==> config.mk <==
export PLATFORM = ihp-sg13g2
export DESIGN_NAME = gpr_file_flat
export DESIGN_NICKNAME = d
export VERILOG_FILES = /design/src/rtl/gpr_file_if.sv /design/src/rtl/gpr_file.sv /design/src/flat_wrapper.sv
export SDC_FILE = /design/constraint.sdc
export NUM_CORES = 2
export LEC_CHECK = 0
export ABC_AREA = 1
export BUFFER_PORTS_ARGS = -buffer_cell sg13g2_buf_1
export CAP_MARGIN = 15
export CORE_MARGIN = 20
export CORE_UTILIZATION = 30
export DETAILED_ROUTE_END_ITERATION = 7
export PLACE_DENSITY_LB_ADDON = 0.12
export REMOVE_ABC_BUFFERS = 1
export SETUP_SLACK_MARGIN = 0.02
export SYNTH_ARGS = -nofsm -noshare
export SYNTH_HDL_FRONTEND = slang
export SYNTH_SLANG_ARGS = --single-unit
==> constraint.sdc <==
create_clock -name clk -period 1.71 [get_ports clk]
set_input_delay 0.171 -clock clk [delete_from_list [all_inputs] [get_ports clk]]
set_output_delay 0.171 -clock clk [all_outputs]
set_load 0.01 [all_outputs]
==> src/rtl/gpr_file_if.sv <==
// gpr_file_if: register-file bus between decode and gpr_file.
//   master : drives read/write addresses, immediate controls, link and
//            scoreboard controls; receives operand data and stall.
//   slave  : the register file side (gpr_file).
interface gpr_file_if #(
    parameter int unsigned DW = 32,
    parameter int unsigned AW = 5
);
    logic [AW-1:0] rs_addr;
    logic [AW-1:0] rt_addr;
    logic [15:0]   imm;
    logic          alu_src;
    logic          imm_zext;
    logic          wr_en;
    logic [AW-1:0] wr_addr;
    logic [DW-1:0] wr_data;
    logic          lnk_en;
    logic [DW-1:0] lnk_data;
    logic          pend_set;
    logic [AW-1:0] pend_addr;
    logic [DW-1:0] rs_value;
    logic [DW-1:0] rt_raw;
    logic [DW-1:0] rt_value;
    logic          stall;

    modport master (
        output rs_addr, rt_addr, imm, alu_src, imm_zext,
               wr_en, wr_addr, wr_data, lnk_en, lnk_data,
               pend_set, pend_addr,
        input  rs_value, rt_raw, rt_value, stall
    );

    modport slave (
        input  rs_addr, rt_addr, imm, alu_src, imm_zext,
               wr_en, wr_addr, wr_data, lnk_en, lnk_data,
               pend_set, pend_addr,
        output rs_value, rt_raw, rt_value, stall
    );
endinterface

==> src/rtl/gpr_file.sv <==
// gpr_file: parametrised MIPS general-purpose register file.
//   Two combinational read ports (optional write-first bypass), one clocked
//   data write port, a link-register write port for JAL, a per-register
//   load-pending scoreboard driving stall, and the ALUSrc operand-B mux with
//   sign/zero extension of the 16-bit immediate.
// Ports:
//   clk   - rising-edge clock
//   rst_n - synchronous active-low reset
//   bus   - gpr_file_if.slave (addresses, write/link/pend controls, imm,
//           alu_src, imm_zext in; rs_value, rt_raw, rt_value, stall out)
module gpr_file #(
    parameter int unsigned DW       = 32,
    parameter int unsigned NREG     = 32,
    parameter int unsigned AW       = $clog2(NREG),
    parameter int unsigned LINK_REG = NREG - 1,
    parameter bit          BYPASS   = 1'b1
) (
    input  logic         clk,
    input  logic         rst_n,
    gpr_file_if.slave    bus
);
    localparam logic [AW-1:0] LINK_A = AW'(LINK_REG);

    logic [DW-1:0]   regs [NREG];
    logic [NREG-1:0] pending;
    logic [NREG-1:0] clr_vec;
    logic [NREG-1:0] set_vec;

    logic          lnk_do;
    logic          wr_do;
    logic          hit_wr_rs, hit_lnk_rs, hit_wr_rt, hit_lnk_rt;
    logic          clr_rs, clr_rt;
    logic [DW-1:0] rs_d, rt_d, ext_imm;

    // On a wr/lnk collision the link write wins, so the data write is dropped.
    assign lnk_do = bus.lnk_en && (LINK_A != '0);
    assign wr_do  = bus.wr_en && (bus.wr_addr != '0) &&
                    !(bus.lnk_en && (bus.wr_addr == LINK_A));

    always_comb begin
        clr_vec = '0;
        set_vec = '0;
        for (int unsigned i = 1; i < NREG; i++) begin
            clr_vec[i] = (wr_do  && (bus.wr_addr == AW'(i))) ||
                         (lnk_do && (LINK_A == AW'(i)));
            set_vec[i] = bus.pend_set && (bus.pend_addr == AW'(i));
        end
    end

    always_ff @(posedge clk) begin
        if (!rst_n) begin
            for (int unsigned i = 0; i < NREG; i++) begin
                regs[i] <= '0;
            end
            pending <= '0;
        end else begin
            if (wr_do) begin
                regs[bus.wr_addr] <= bus.wr_data;
            end
            if (lnk_do) begin
                regs[LINK_A] <= bus.lnk_data;
            end
            // Set is applied after clear so a same-address load issue wins.
            for (int unsigned i = 0; i < NREG; i++) begin
                if (clr_vec[i]) pending[i] <= 1'b0;
                if (set_vec[i]) pending[i] <= 1'b1;
            end
        end
    end

    always_comb begin
        hit_wr_rs  = wr_do  && (bus.wr_addr == bus.rs_addr);
        hit_lnk_rs = lnk_do && (LINK_A == bus.rs_addr);
        hit_wr_rt  = wr_do  && (bus.wr_addr == bus.rt_addr);
        hit_lnk_rt = lnk_do && (LINK_A == bus.rt_addr);
        clr_rs     = BYPASS && (hit_wr_rs || hit_lnk_rs);
        clr_rt     = BYPASS && (hit_wr_rt || hit_lnk_rt);

        rs_d = regs[bus.rs_addr];
        if (bus.rs_addr == '0)       rs_d = '0;
        else if (BYPASS && hit_lnk_rs) rs_d = bus.lnk_data;
        else if (BYPASS && hit_wr_rs)  rs_d = bus.wr_data;

        rt_d = regs[bus.rt_addr];
        if (bus.rt_addr == '0)       rt_d = '0;
        else if (BYPASS && hit_lnk_rt) rt_d = bus.lnk_data;
        else if (BYPASS && hit_wr_rt)  rt_d = bus.wr_data;

        // Casting the signed immediate to DW bits performs the sign fill.
        ext_imm = bus.imm_zext ? DW'(bus.imm) : DW'($signed(bus.imm));
    end

    // Outputs are forced quiet while reset is held so a write presented in
    // the reset cycle cannot leak through the bypass path.
    assign bus.rs_value = rst_n ? rs_d : '0;
    assign bus.rt_raw   = rst_n ? rt_d : '0;
    assign bus.rt_value = bus.alu_src ? ext_imm : bus.rt_raw;
    assign bus.stall    = rst_n &&
        (((bus.rs_addr != '0) && pending[bus.rs_addr] && !clr_rs) ||
         ((bus.rt_addr != '0) && pending[bus.rt_addr] && !clr_rt && !bus.alu_src));
endmodule

==> src/flat_wrapper.sv <==
// flat-port wrapper written by rule: the top's interface ports become plain ports
module gpr_file_flat 
#(
    parameter int unsigned DW       = 32,
    parameter int unsigned NREG     = 32,
    parameter int unsigned AW       = $clog2(NREG),
    parameter int unsigned LINK_REG = NREG - 1,
    parameter bit          BYPASS   = 1'b1
)
  (clk, rst_n, bus_rs_addr, bus_rt_addr, bus_imm, bus_alu_src, bus_imm_zext, bus_wr_en, bus_wr_addr, bus_wr_data, bus_lnk_en, bus_lnk_data, bus_pend_set, bus_pend_addr, bus_rs_value, bus_rt_raw, bus_rt_value, bus_stall);
  gpr_file_if #(.DW(DW), .AW(AW)) bus_i ();
  input  logic clk;
  input  logic rst_n;
  input wire logic [$bits(bus_i.rs_addr)-1:0] bus_rs_addr;
  input wire logic [$bits(bus_i.rt_addr)-1:0] bus_rt_addr;
  input wire logic [$bits(bus_i.imm)-1:0] bus_imm;
  input wire logic [$bits(bus_i.alu_src)-1:0] bus_alu_src;
  input wire logic [$bits(bus_i.imm_zext)-1:0] bus_imm_zext;
  input wire logic [$bits(bus_i.wr_en)-1:0] bus_wr_en;
  input wire logic [$bits(bus_i.wr_addr)-1:0] bus_wr_addr;
  input wire logic [$bits(bus_i.wr_data)-1:0] bus_wr_data;
  input wire logic [$bits(bus_i.lnk_en)-1:0] bus_lnk_en;
  input wire logic [$bits(bus_i.lnk_data)-1:0] bus_lnk_data;
  input wire logic [$bits(bus_i.pend_set)-1:0] bus_pend_set;
  input wire logic [$bits(bus_i.pend_addr)-1:0] bus_pend_addr;
  output wire logic [$bits(bus_i.rs_value)-1:0] bus_rs_value;
  output wire logic [$bits(bus_i.rt_raw)-1:0] bus_rt_raw;
  output wire logic [$bits(bus_i.rt_value)-1:0] bus_rt_value;
  output wire logic [$bits(bus_i.stall)-1:0] bus_stall;
  assign bus_i.rs_addr = bus_rs_addr;
  assign bus_i.rt_addr = bus_rt_addr;
  assign bus_i.imm = bus_imm;
  assign bus_i.alu_src = bus_alu_src;
  assign bus_i.imm_zext = bus_imm_zext;
  assign bus_i.wr_en = bus_wr_en;
  assign bus_i.wr_addr = bus_wr_addr;
  assign bus_i.wr_data = bus_wr_data;
  assign bus_i.lnk_en = bus_lnk_en;
  assign bus_i.lnk_data = bus_lnk_data;
  assign bus_i.pend_set = bus_pend_set;
  assign bus_i.pend_addr = bus_pend_addr;
  assign bus_rs_value = bus_i.rs_value;
  assign bus_rt_raw = bus_i.rt_raw;
  assign bus_rt_value = bus_i.rt_value;
  assign bus_stall = bus_i.stall;
  gpr_file #(.DW(DW), .NREG(NREG), .AW(AW), .LINK_REG(LINK_REG), .BYPASS(BYPASS)) u_core (.clk(clk), .rst_n(rst_n), .bus(bus_i));
endmodule
==> ihp-sg13g2_excerpts/config.mk <==
# Some lines of ihp-sg13g2/config.mk
# A value set with ?= is a default, which the design's own settings replace.
export DONT_USE_CELLS += \
sg13g2_lgcp_1 \
sg13g2_sighold \
sg13g2_slgcp_1 \
sg13g2_dfrbp_2
export IO_PLACER_V ?= Metal2
export IO_PLACER_H ?= Metal3
export CORE_MARGIN ?= 17.5
export PLACE_DENSITY ?= 0.65
export MIN_ROUTING_LAYER    ?= Metal2
export MAX_ROUTING_LAYER    ?= Metal5
==> ihp-sg13g2_excerpts/tech.lef <==
# Some lines of ihp-sg13g2/lef/sg13g2_tech.lef
LAYER Metal1
  TYPE ROUTING ;
  DIRECTION HORIZONTAL ;
  PITCH 0.42 ;
  WIDTH 0.16 ;
END Metal1
LAYER Metal2
  TYPE ROUTING ;
  DIRECTION VERTICAL ;
  PITCH 0.48 ;
  WIDTH 0.20 ;
END Metal2
LAYER Metal3
  TYPE ROUTING ;
  DIRECTION HORIZONTAL ;
  PITCH 0.42 ;
  WIDTH 0.20 ;
END Metal3
LAYER Metal4
  TYPE ROUTING ;
  DIRECTION VERTICAL ;
  PITCH 0.48 ;
  WIDTH 0.20 ;
END Metal4
LAYER Metal5
  TYPE ROUTING ;
  DIRECTION HORIZONTAL ;
  PITCH 0.42 ;
  WIDTH 0.20 ;
END Metal5
# Some lines of ihp-sg13g2/lef/sg13g2_stdcell.lef
SITE CoreSite
  CLASS CORE ;
  SIZE 0.48 BY 3.78 ;
END CoreSite
==> ihp-sg13g2_excerpts/setRC.tcl <==
# Some lines of ihp-sg13g2/setRC.tcl
# Resistance in kohm and capacitance in pF, per um of wire. Final timing uses extracted values instead.
set_layer_rc -layer Metal2 -resistance 2.53519E-03 -capacitance 1.69121E-04
set_layer_rc -layer Metal3 -resistance 1.54329E-03 -capacitance 1.82832E-04
set_layer_rc -layer Metal4 -resistance 6.31424E-04 -capacitance 1.66454E-04
set_layer_rc -layer Metal5 -resistance 6.84051E-04 -capacitance 8.57431E-05
set_wire_rc -signal -resistance 2.07259E-03 -capacitance 1.73072E-04
set_wire_rc -clock -resistance 2.48603E-03 -capacitance 1.44812E-04
==> ihp-sg13g2_excerpts/cells.lib <==
/* Parts of the Liberty data used for synthesis and timing (excerpt, values as in the source).
   Cells: for some kinds of gate, the type with the most instances after synthesis. Some cells of
   the worst setup path after layout are included. Some of that path's arcs have their delay table,
   with only the index points near the path's slews and loads. Where several tables fit an arc's
   edges, the slowest sets its delay; tables that set no delay on this path are left out. Everything
   else is left out. */
/* ihp-sg13g2/lib/sg13g2_stdcell_typ_1p20V_25C.lib */
library (sg13g2_stdcell_typ_1p20V_25C) {
  delay_model : table_lookup;
  capacitive_load_unit (1,pf);
  leakage_power_unit : "1pW";
  time_unit : "1ns";
  voltage_unit : "1V";
  nom_temperature : 25;
  nom_voltage : 1.2;
  operating_conditions (sg13g2_stdcell_typ_1p20V_25C) {
    process : 1;
    temperature : 25;
    voltage : 1.2;
  }
  lu_table_template (TIMING_DELAY_7x7ds1) {
    variable_1 : input_net_transition;
    variable_2 : total_output_net_capacitance;
  }
  cell (sg13g2_a21oi_2) {
    area : 14.5152;
    pin (Y) {
      direction : "output";
      function : "!((A1*A2)+B1)";
      max_capacitance : 0.6;
      timing () {
        related_pin : "A1";
        timing_sense : negative_unate;
        timing_type : combinational;
        cell_fall (TIMING_DELAY_7x7ds1) {
          index_1 ("0.0186, 0.0966, 0.174");
          index_2 ("0.001, 0.0468, 0.078");
          values ( \
            "0.0360945, 0.133629, 0.197825", \
            "0.0637239, 0.17566, 0.240317", \
            "0.0806653, 0.212489, 0.280869" \
          );
        }
      }
    }
    pin (A1) {
      direction : "input";
      capacitance : 0.00581304;
      rise_capacitance : 0.00575811;
      fall_capacitance : 0.00586796;
    }
    pin (A2) {
      direction : "input";
      capacitance : 0.00608028;
      rise_capacitance : 0.00617136;
      fall_capacitance : 0.0059892;
    }
    pin (B1) {
      direction : "input";
      capacitance : 0.00564011;
      rise_capacitance : 0.00578165;
      fall_capacitance : 0.00549856;
    }
  }
  cell (sg13g2_buf_2) {
    area : 9.072;
    pin (X) {
      direction : "output";
      function : "A";
      max_capacitance : 0.6;
      timing () {
        related_pin : "A";
        timing_sense : positive_unate;
        timing_type : combinational;
        cell_fall (TIMING_DELAY_7x7ds1) {
          index_1 ("0.0186, 0.0966");
          index_2 ("0.001, 0.0468");
          values ( \
            "0.0610477, 0.122568", \
            "0.0973287, 0.160149" \
          );
        }
      }
    }
    pin (A) {
      direction : "input";
      capacitance : 0.00261926;
      rise_capacitance : 0.002663;
      fall_capacitance : 0.00257552;
    }
  }
  cell (sg13g2_inv_1) {
    area : 5.4432;
    cell_leakage_power : 63.0032;
    pin (Y) {
      direction : "output";
      function : "!(A)";
      max_capacitance : 0.3;
    }
    pin (A) {
      direction : "input";
      capacitance : 0.00286745;
      rise_capacitance : 0.0029192;
      fall_capacitance : 0.00281571;
    }
  }
  cell (sg13g2_inv_2) {
    area : 7.2576;
    pin (Y) {
      direction : "output";
      function : "!(A)";
      max_capacitance : 0.6;
      timing () {
        related_pin : "A";
        timing_sense : negative_unate;
        timing_type : combinational;
        cell_rise (TIMING_DELAY_7x7ds1) {
          index_1 ("0.0186, 0.0966");
          index_2 ("0.001, 0.0468");
          values ( \
            "0.0178818, 0.0843021", \
            "0.0336635, 0.126716" \
          );
        }
      }
    }
    pin (A) {
      direction : "input";
      capacitance : 0.00567488;
      rise_capacitance : 0.0057764;
      fall_capacitance : 0.00557335;
    }
  }
  cell (sg13g2_nand2_1) {
    area : 7.2576;
    cell_leakage_power : 81.2456;
    pin (Y) {
      direction : "output";
      function : "!(A*B)";
      max_capacitance : 0.3;
    }
    pin (A) {
      direction : "input";
      capacitance : 0.00288593;
      rise_capacitance : 0.00292764;
      fall_capacitance : 0.00284422;
    }
    pin (B) {
      direction : "input";
      capacitance : 0.00297812;
      rise_capacitance : 0.00309603;
      fall_capacitance : 0.0028602;
    }
  }
  cell (sg13g2_nand3_1) {
    area : 9.072;
    pin (Y) {
      direction : "output";
      function : "!(A*B*C)";
      max_capacitance : 0.3;
      timing () {
        related_pin : "A";
        timing_sense : negative_unate;
        timing_type : combinational;
        cell_rise (TIMING_DELAY_7x7ds1) {
          index_1 ("0.0186, 0.0966, 0.174");
          index_2 ("0.001, 0.0234");
          values ( \
            "0.0256186, 0.0893872", \
            "0.0492942, 0.132368", \
            "0.0610425, 0.166523" \
          );
        }
      }
    }
    pin (A) {
      direction : "input";
      capacitance : 0.00287977;
      rise_capacitance : 0.00291574;
      fall_capacitance : 0.0028438;
    }
    pin (B) {
      direction : "input";
      capacitance : 0.00300949;
      rise_capacitance : 0.00311491;
      fall_capacitance : 0.00290407;
    }
    pin (C) {
      direction : "input";
      capacitance : 0.00297917;
      rise_capacitance : 0.00310025;
      fall_capacitance : 0.00285809;
    }
  }
  cell (sg13g2_o21ai_1) {
    area : 9.072;
    cell_leakage_power : 126.64;
    pin (Y) {
      direction : "output";
      function : "!((A1+A2)*B1)";
      max_capacitance : 0.3;
      timing () {
        related_pin : "B1";
        timing_sense : negative_unate;
        timing_type : combinational;
        when : "(!A1 * A2)";
        cell_rise (TIMING_DELAY_7x7ds1) {
          index_1 ("0.0186, 0.0966, 0.174");
          index_2 ("0.001, 0.0234");
          values ( \
            "0.0262113, 0.103863", \
            "0.049992, 0.147256", \
            "0.0625123, 0.18345" \
          );
        }
      }
    }
    pin (A1) {
      direction : "input";
      capacitance : 0.00337155;
      rise_capacitance : 0.00346418;
      fall_capacitance : 0.00327892;
    }
    pin (A2) {
      direction : "input";
      capacitance : 0.0033406;
      rise_capacitance : 0.00352754;
      fall_capacitance : 0.00315366;
    }
    pin (B1) {
      direction : "input";
      capacitance : 0.00320963;
      rise_capacitance : 0.00329962;
      fall_capacitance : 0.00311964;
    }
  }
}
* The excerpt's cells in the synthesized netlist
** Cells by type
- nand2_1 :: count 1987, area of all instances 14420.9 µm²
- o21ai_1 :: count 1469, area of all instances 13326.8 µm²
- inv_1 :: count 1078, area of all instances 5867.8 µm²
- nand3_1 :: count 357, area of all instances 3238.7 µm²
- buf_2 :: count 299, area of all instances 2712.5 µm²
- a21oi_2 :: count 5, area of all instances 72.6 µm²
- inv_2 :: count 3, area of all instances 21.8 µm²
- types not in the excerpt (29) :: count 3509, area of all instances 77345.1 µm²
- all cells :: count 8707, area of all instances 117006.1 µm²

* Cell delays on the worst setup path of the routed design
Loads are pin plus wire capacitance. Wire resistance can move a delay away from a plain table lookup.
** Launch
- Kind :: flip-flop to output port
- Clock arrival at the launching flip-flop :: 0.4368 ns
** Arcs
- dfrbpq_2 :: arc CLK->Q, edge in and out rise->fall, wire delay to the input 0.0000 ns, input slew 0.0244 ns, load 0.0219 pF, cell delay 0.1979 ns, arrival at the output 0.6347 ns
- inv_2 :: arc A->Y, edge in and out fall->rise, wire delay to the input 0.0002 ns, input slew 0.0462 ns, load 0.0166 pF, cell delay 0.0492 ns, arrival at the output 0.6841 ns
- a21oi_2 :: arc A2->Y, edge in and out rise->fall, wire delay to the input 0.0002 ns, input slew 0.0442 ns, load 0.0059 pF, cell delay 0.0606 ns, arrival at the output 0.7449 ns
- o21ai_1 :: arc B1->Y, edge in and out fall->rise, wire delay to the input 0.0001 ns, input slew 0.0472 ns, load 0.0037 pF, cell delay 0.0450 ns, arrival at the output 0.7899 ns
- nand3_1 :: arc C->Y, edge in and out rise->fall, wire delay to the input 0.0000 ns, input slew 0.0757 ns, load 0.0040 pF, cell delay 0.0950 ns, arrival at the output 0.8849 ns
- nand3_1 :: arc A->Y, edge in and out fall->rise, wire delay to the input 0.0000 ns, input slew 0.0778 ns, load 0.0052 pF, cell delay 0.0583 ns, arrival at the output 0.9432 ns
- buf_4 :: arc A->X, edge in and out rise->rise, wire delay to the input 0.0000 ns, input slew 0.0474 ns, load 0.0424 pF, cell delay 0.1193 ns, arrival at the output 1.0626 ns
- nand3_1 :: arc B->Y, edge in and out rise->fall, wire delay to the input 0.0022 ns, input slew 0.0577 ns, load 0.0361 pF, cell delay 0.2811 ns, arrival at the output 1.3459 ns
- nand3_1 :: arc B->Y, edge in and out fall->rise, wire delay to the input 0.0014 ns, input slew 0.3104 ns, load 0.0180 pF, cell delay 0.1879 ns, arrival at the output 1.5352 ns
- buf_4 :: arc A->X, edge in and out rise->rise, wire delay to the input 0.0004 ns, input slew 0.1465 ns, load 0.0317 pF, cell delay 0.1572 ns, arrival at the output 1.6928 ns
- a21oi_2 :: arc A1->Y, edge in and out rise->fall, wire delay to the input 0.0012 ns, input slew 0.0513 ns, load 0.0137 pF, cell delay 0.0763 ns, arrival at the output 1.7703 ns
- buf_2 :: arc A->X, edge in and out fall->fall, wire delay to the input 0.0002 ns, input slew 0.0628 ns, load 0.0177 pF, cell delay 0.1041 ns, arrival at the output 1.8747 ns
** End of the path
- Arrival :: 1.8750 ns
- Data required time :: 1.5390 ns
- Slack :: -0.3360 ns

==> results.ini <==
[power]
internal_power_mw=51.0
clkPwrFrac_pct=36.8
p_comb_share_pct=12.4
power_mw=64.6
p_seq_share_pct=50.8
p_sw_share_pct=21.1
power_switching_mw=13.6
peakVddDrop_v=0.0529
p_per_area_mw_per_mm2=405
p_leak_nw=15300

[layout]
nets=11596
drive_above_1_share_pct=21.2
n_fill_cell=24696
instances_no_fill=11489
syn2layout_area_growth_pct=36.3

[detailed_routing]
wl_per_cell_um=44.2
route.detailed.drc=0
via_per_inst=6.25
drtIter0Drc=5852
firstDrtPassIters=7
wl_metal2_mm=230
wl_metal4_mm=33.3
wirelength_mm=508
ant_nets=0
vias=71862
highest_layer=Metal5
metal3WireLength_mm=243

[sta]
hold_viol_final=0
fin_ws_ns=-0.336
relSlewSlack_pct=78.5
period_share_pct=120
setup_viol=99
rsz0062_at_grt=yes
maxSlewViolCount=0
fmax_mhz=489
tightest_slew_ns=0.539
finalClockSkew_ns=0
fin_crit_ns=2.05
drv_fanout=2

[worst_hold_path]
min_path_type=input port to register

[synth]
syn_inst=8707
netlist_top_cells_area=dfrbpq_1 (43%), nand2_1 (12%), o21ai_1 (11%), a21oi_1 (5.3%), inv_1 (5.0%)
ys_ff_latch=1023
synth_comb_area_leader=simple AND/OR/NAND/NOR gates
synth_area_mm2=0.117
synth_largest_area_cell=dfrbpq_1
ys_types=36
synthSimpleGateAreaFrac_pct=21.5
synth-compound-area-share_pct=20.1
synth_xor_area_share_pct=0.124
syn_area_per_cell_um2=13.4
synthMuxAreaShare_pct=0
synth_top_cell_area_share_pct=42.8
ys.flop_type=dfrbpq_1
ys_warn_count=1
yosysSeqAreaShare_pct=42.8

[worst_setup_path]
crit_slowest_cell=nand3_1
worstPathMaxFanout=2
crit_type=register to primary output
cpMostUsedCell=nand3_1
cp_data_arrival_time_ns=1.88
cp_cell_sequence=inv_2 > a21oi_2 > o21ai_1 > nand3_1 > nand3_1 > buf_4 > nand3_1 > nand3_1 > buf_4 > a21oi_2 > buf_2
worstPathRequired_ns=1.54
critPathBufInv=4
crit_family=simple AND/OR/NAND/NOR gates
startpoint_type=register
end_kind=primary output
slowest_delay_ns=0.28

[global_routing]
grt_overflow=0
antenna_found_initial=9
grt_pass1_vias=68684
track_usage_pct=14.3
grt_max_degree=17
grt_pass1_wl_mm=675

[cts]
cts-root-buf=buf_16
clock_sink_count=1023
path_clk_slew_ns=0.03
cts_buffers=177
htree_levels=5
clk_path_buf_depth=4
cts_tree=done
clock_latency_ns=0.44

[floorplanning]
initial_core_util_pct=30.3
core-area_mm2=0.387
dieArea_mm2=0.442
die_h_um=665
ios=204
dieWidth_um=665
taps=0
rows=164

[run_status]
outcome=complete, but fails checks
violations=fanout limit, setup timing

[place]
io_buffers=203
gp_congestion=0.535
placed_cells=10947
dpl.hpwl_mm=397

[run]
max_cap_viol_count=0

## power groups by stage
stage               combinational [mW]  clock, mW  sequential (mW)
floorplan                         2.00          0             33.0
global placement                  6.85          0             33.1
finish                            8.01       23.8             32.8
CTS                               7.50       23.6             32.8
global route                      8.47       24.5             32.8
detailed placement                6.84          0             33.1
## layout make-up
class | instances | area (um^2) | area share [%]
antenna | 1 | 5.44 | 0.00341
clock buffer | 177 | 8030 | 5.03
clock inverter | 1 | 5.44 | 0.00341
inverter | 1091 | 6430 | 4.03
multi-input combinational | 5771 | 51300 | 32.2
sequential | 1023 | 50300 | 31.5
tie | 1023 | 7420 | 4.65
timing repair buffer | 2402 | 36000 | 22.6
## what timing repair did
action | CTS | global route
pin swaps | 276 | 297
setup buffers | 241 | 149
endpoints found under the hold margin | 69 | 0
setup endpoints to repair | 97 | 109
hold buffers | 53 | 0
gates resized for setup | 970 | 492
## routing by layer
layer	up-vias	track usage [%]
Metal1	33585	-
Metal2	34708	32.0
Metal3	3463	25.0
Metal4	106	0.715
Metal5	-	0.0749
## synthesized netlist by cell type (28+ instances only)
| cell type | instances |
|---|---|
| buf_1 | 114 |
| nand2_2 | 65 |
| buf_16 | 28 |
| buf_4 | 197 |
| nor2_1 | 557 |
| a21oi_1 | 685 |
| inv_1 | 1078 |
| nand2_1 | 1987 |
| nand4_1 | 32 |
| and2_1 | 35 |
| a22oi_1 | 313 |
| nor3_1 | 134 |
| buf_8 | 183 |
| buf_2 | 299 |
| nor2b_1 | 34 |
| o21ai_1 | 1469 |
| nand3_1 | 357 |
| dfrbpq_1 | 1023 |
## final timing paths
kind | slack (ns) | end | cells past startpoint | from
worst max-delay path | -0.34 | bus_rs_value[4] | 11 | u_core.regs[1][4]$_SDFFCE_PN0P_
worst min-delay path | 0.12 | u_core.pending[16]$_SDFFE_PN0P_ | 4 | bus_pend_addr[4]
worst max register to register | -0.31 | u_core.regs[6][11]$_SDFFCE_PN0P_ | 27 | u_core.regs[6][11]$_SDFFCE_PN0P_
worst min register to register | 0.30 | u_core.regs[31][25]$_DFFE_PP_ | 2 | u_core.regs[31][25]$_DFFE_PP_
## worst reg2reg max path, stage by stage, from the launching register on
cell and delay [ns]:
dfrbpq_2 0.20, inv_4 0.03, buf_1 0.06, buf_1 0.06, buf_1 0.06, buf_1 0.06, buf_1 0.06, buf_1 0.06
buf_1 0.06, buf_1 0.06, buf_1 0.07, buf_1 0.07, buf_1 0.06, buf_1 0.06, buf_1 0.07, buf_1 0.06
buf_1 0.06, buf_1 0.06, buf_1 0.07, buf_1 0.06, buf_1 0.06, buf_1 0.06, buf_1 0.06, buf_1 0.07
buf_1 0.07, buf_1 0.06, buf_2 0.07, o21ai_1 0.07
## placed cells by master (no fill, tap or decap), drive strengths merged, types with 8 or more instances in the layout
master	n
nor2	567
nand3b	8
nand2	2052
dlygate4sd3	53
o21ai	1469
nand3	357
a21oi	690
nor2b	40
a22oi	313
nand2b	9
nor3	139
a221oi	25
inv	1092
buf	2526
and2	35
dfrbpq	1023
tiehi	1023
a21o	12
nand4	32
## stage by stage
stage	area, um^2	util [%]	setup slack [ns]	hold slack [ns]	setup TNS [ns]
2_1_floorplan	112000	-	-3.79	0.270	-321.31
6_report	160000	41.2	-0.336	0.119	-17.46
3_3_place_gp	140000	36.2	-1.11	0.285	-140.89
3_5_place_dp	140000	36.2	-1.11	0.289	-159.99
5_1_grt	159000	41.2	-0.481	0.0415	-33.49
4_1_cts	156000	40.3	-0.425	0.0131	-23.57
## cell families (layout without fill, tap and decap cells)
logic type | count (synthesis) | in the layout
AND/OR/NAND/NOR | 3252 | 3252
flip-flops | 1023 | 1023
AO/OA/AOI/OAI | 2509 | 2509
other | 1 | 1024
buffers and inverters | 1912 | 3671
XOR/XNOR | 10 | 10
## registers in the layout (all words and copies together), names as in the netlist
signal / flops
u_core.pending: 31
u_core.regs: 992
Note: power is estimated with default switching activity, not from simulation.
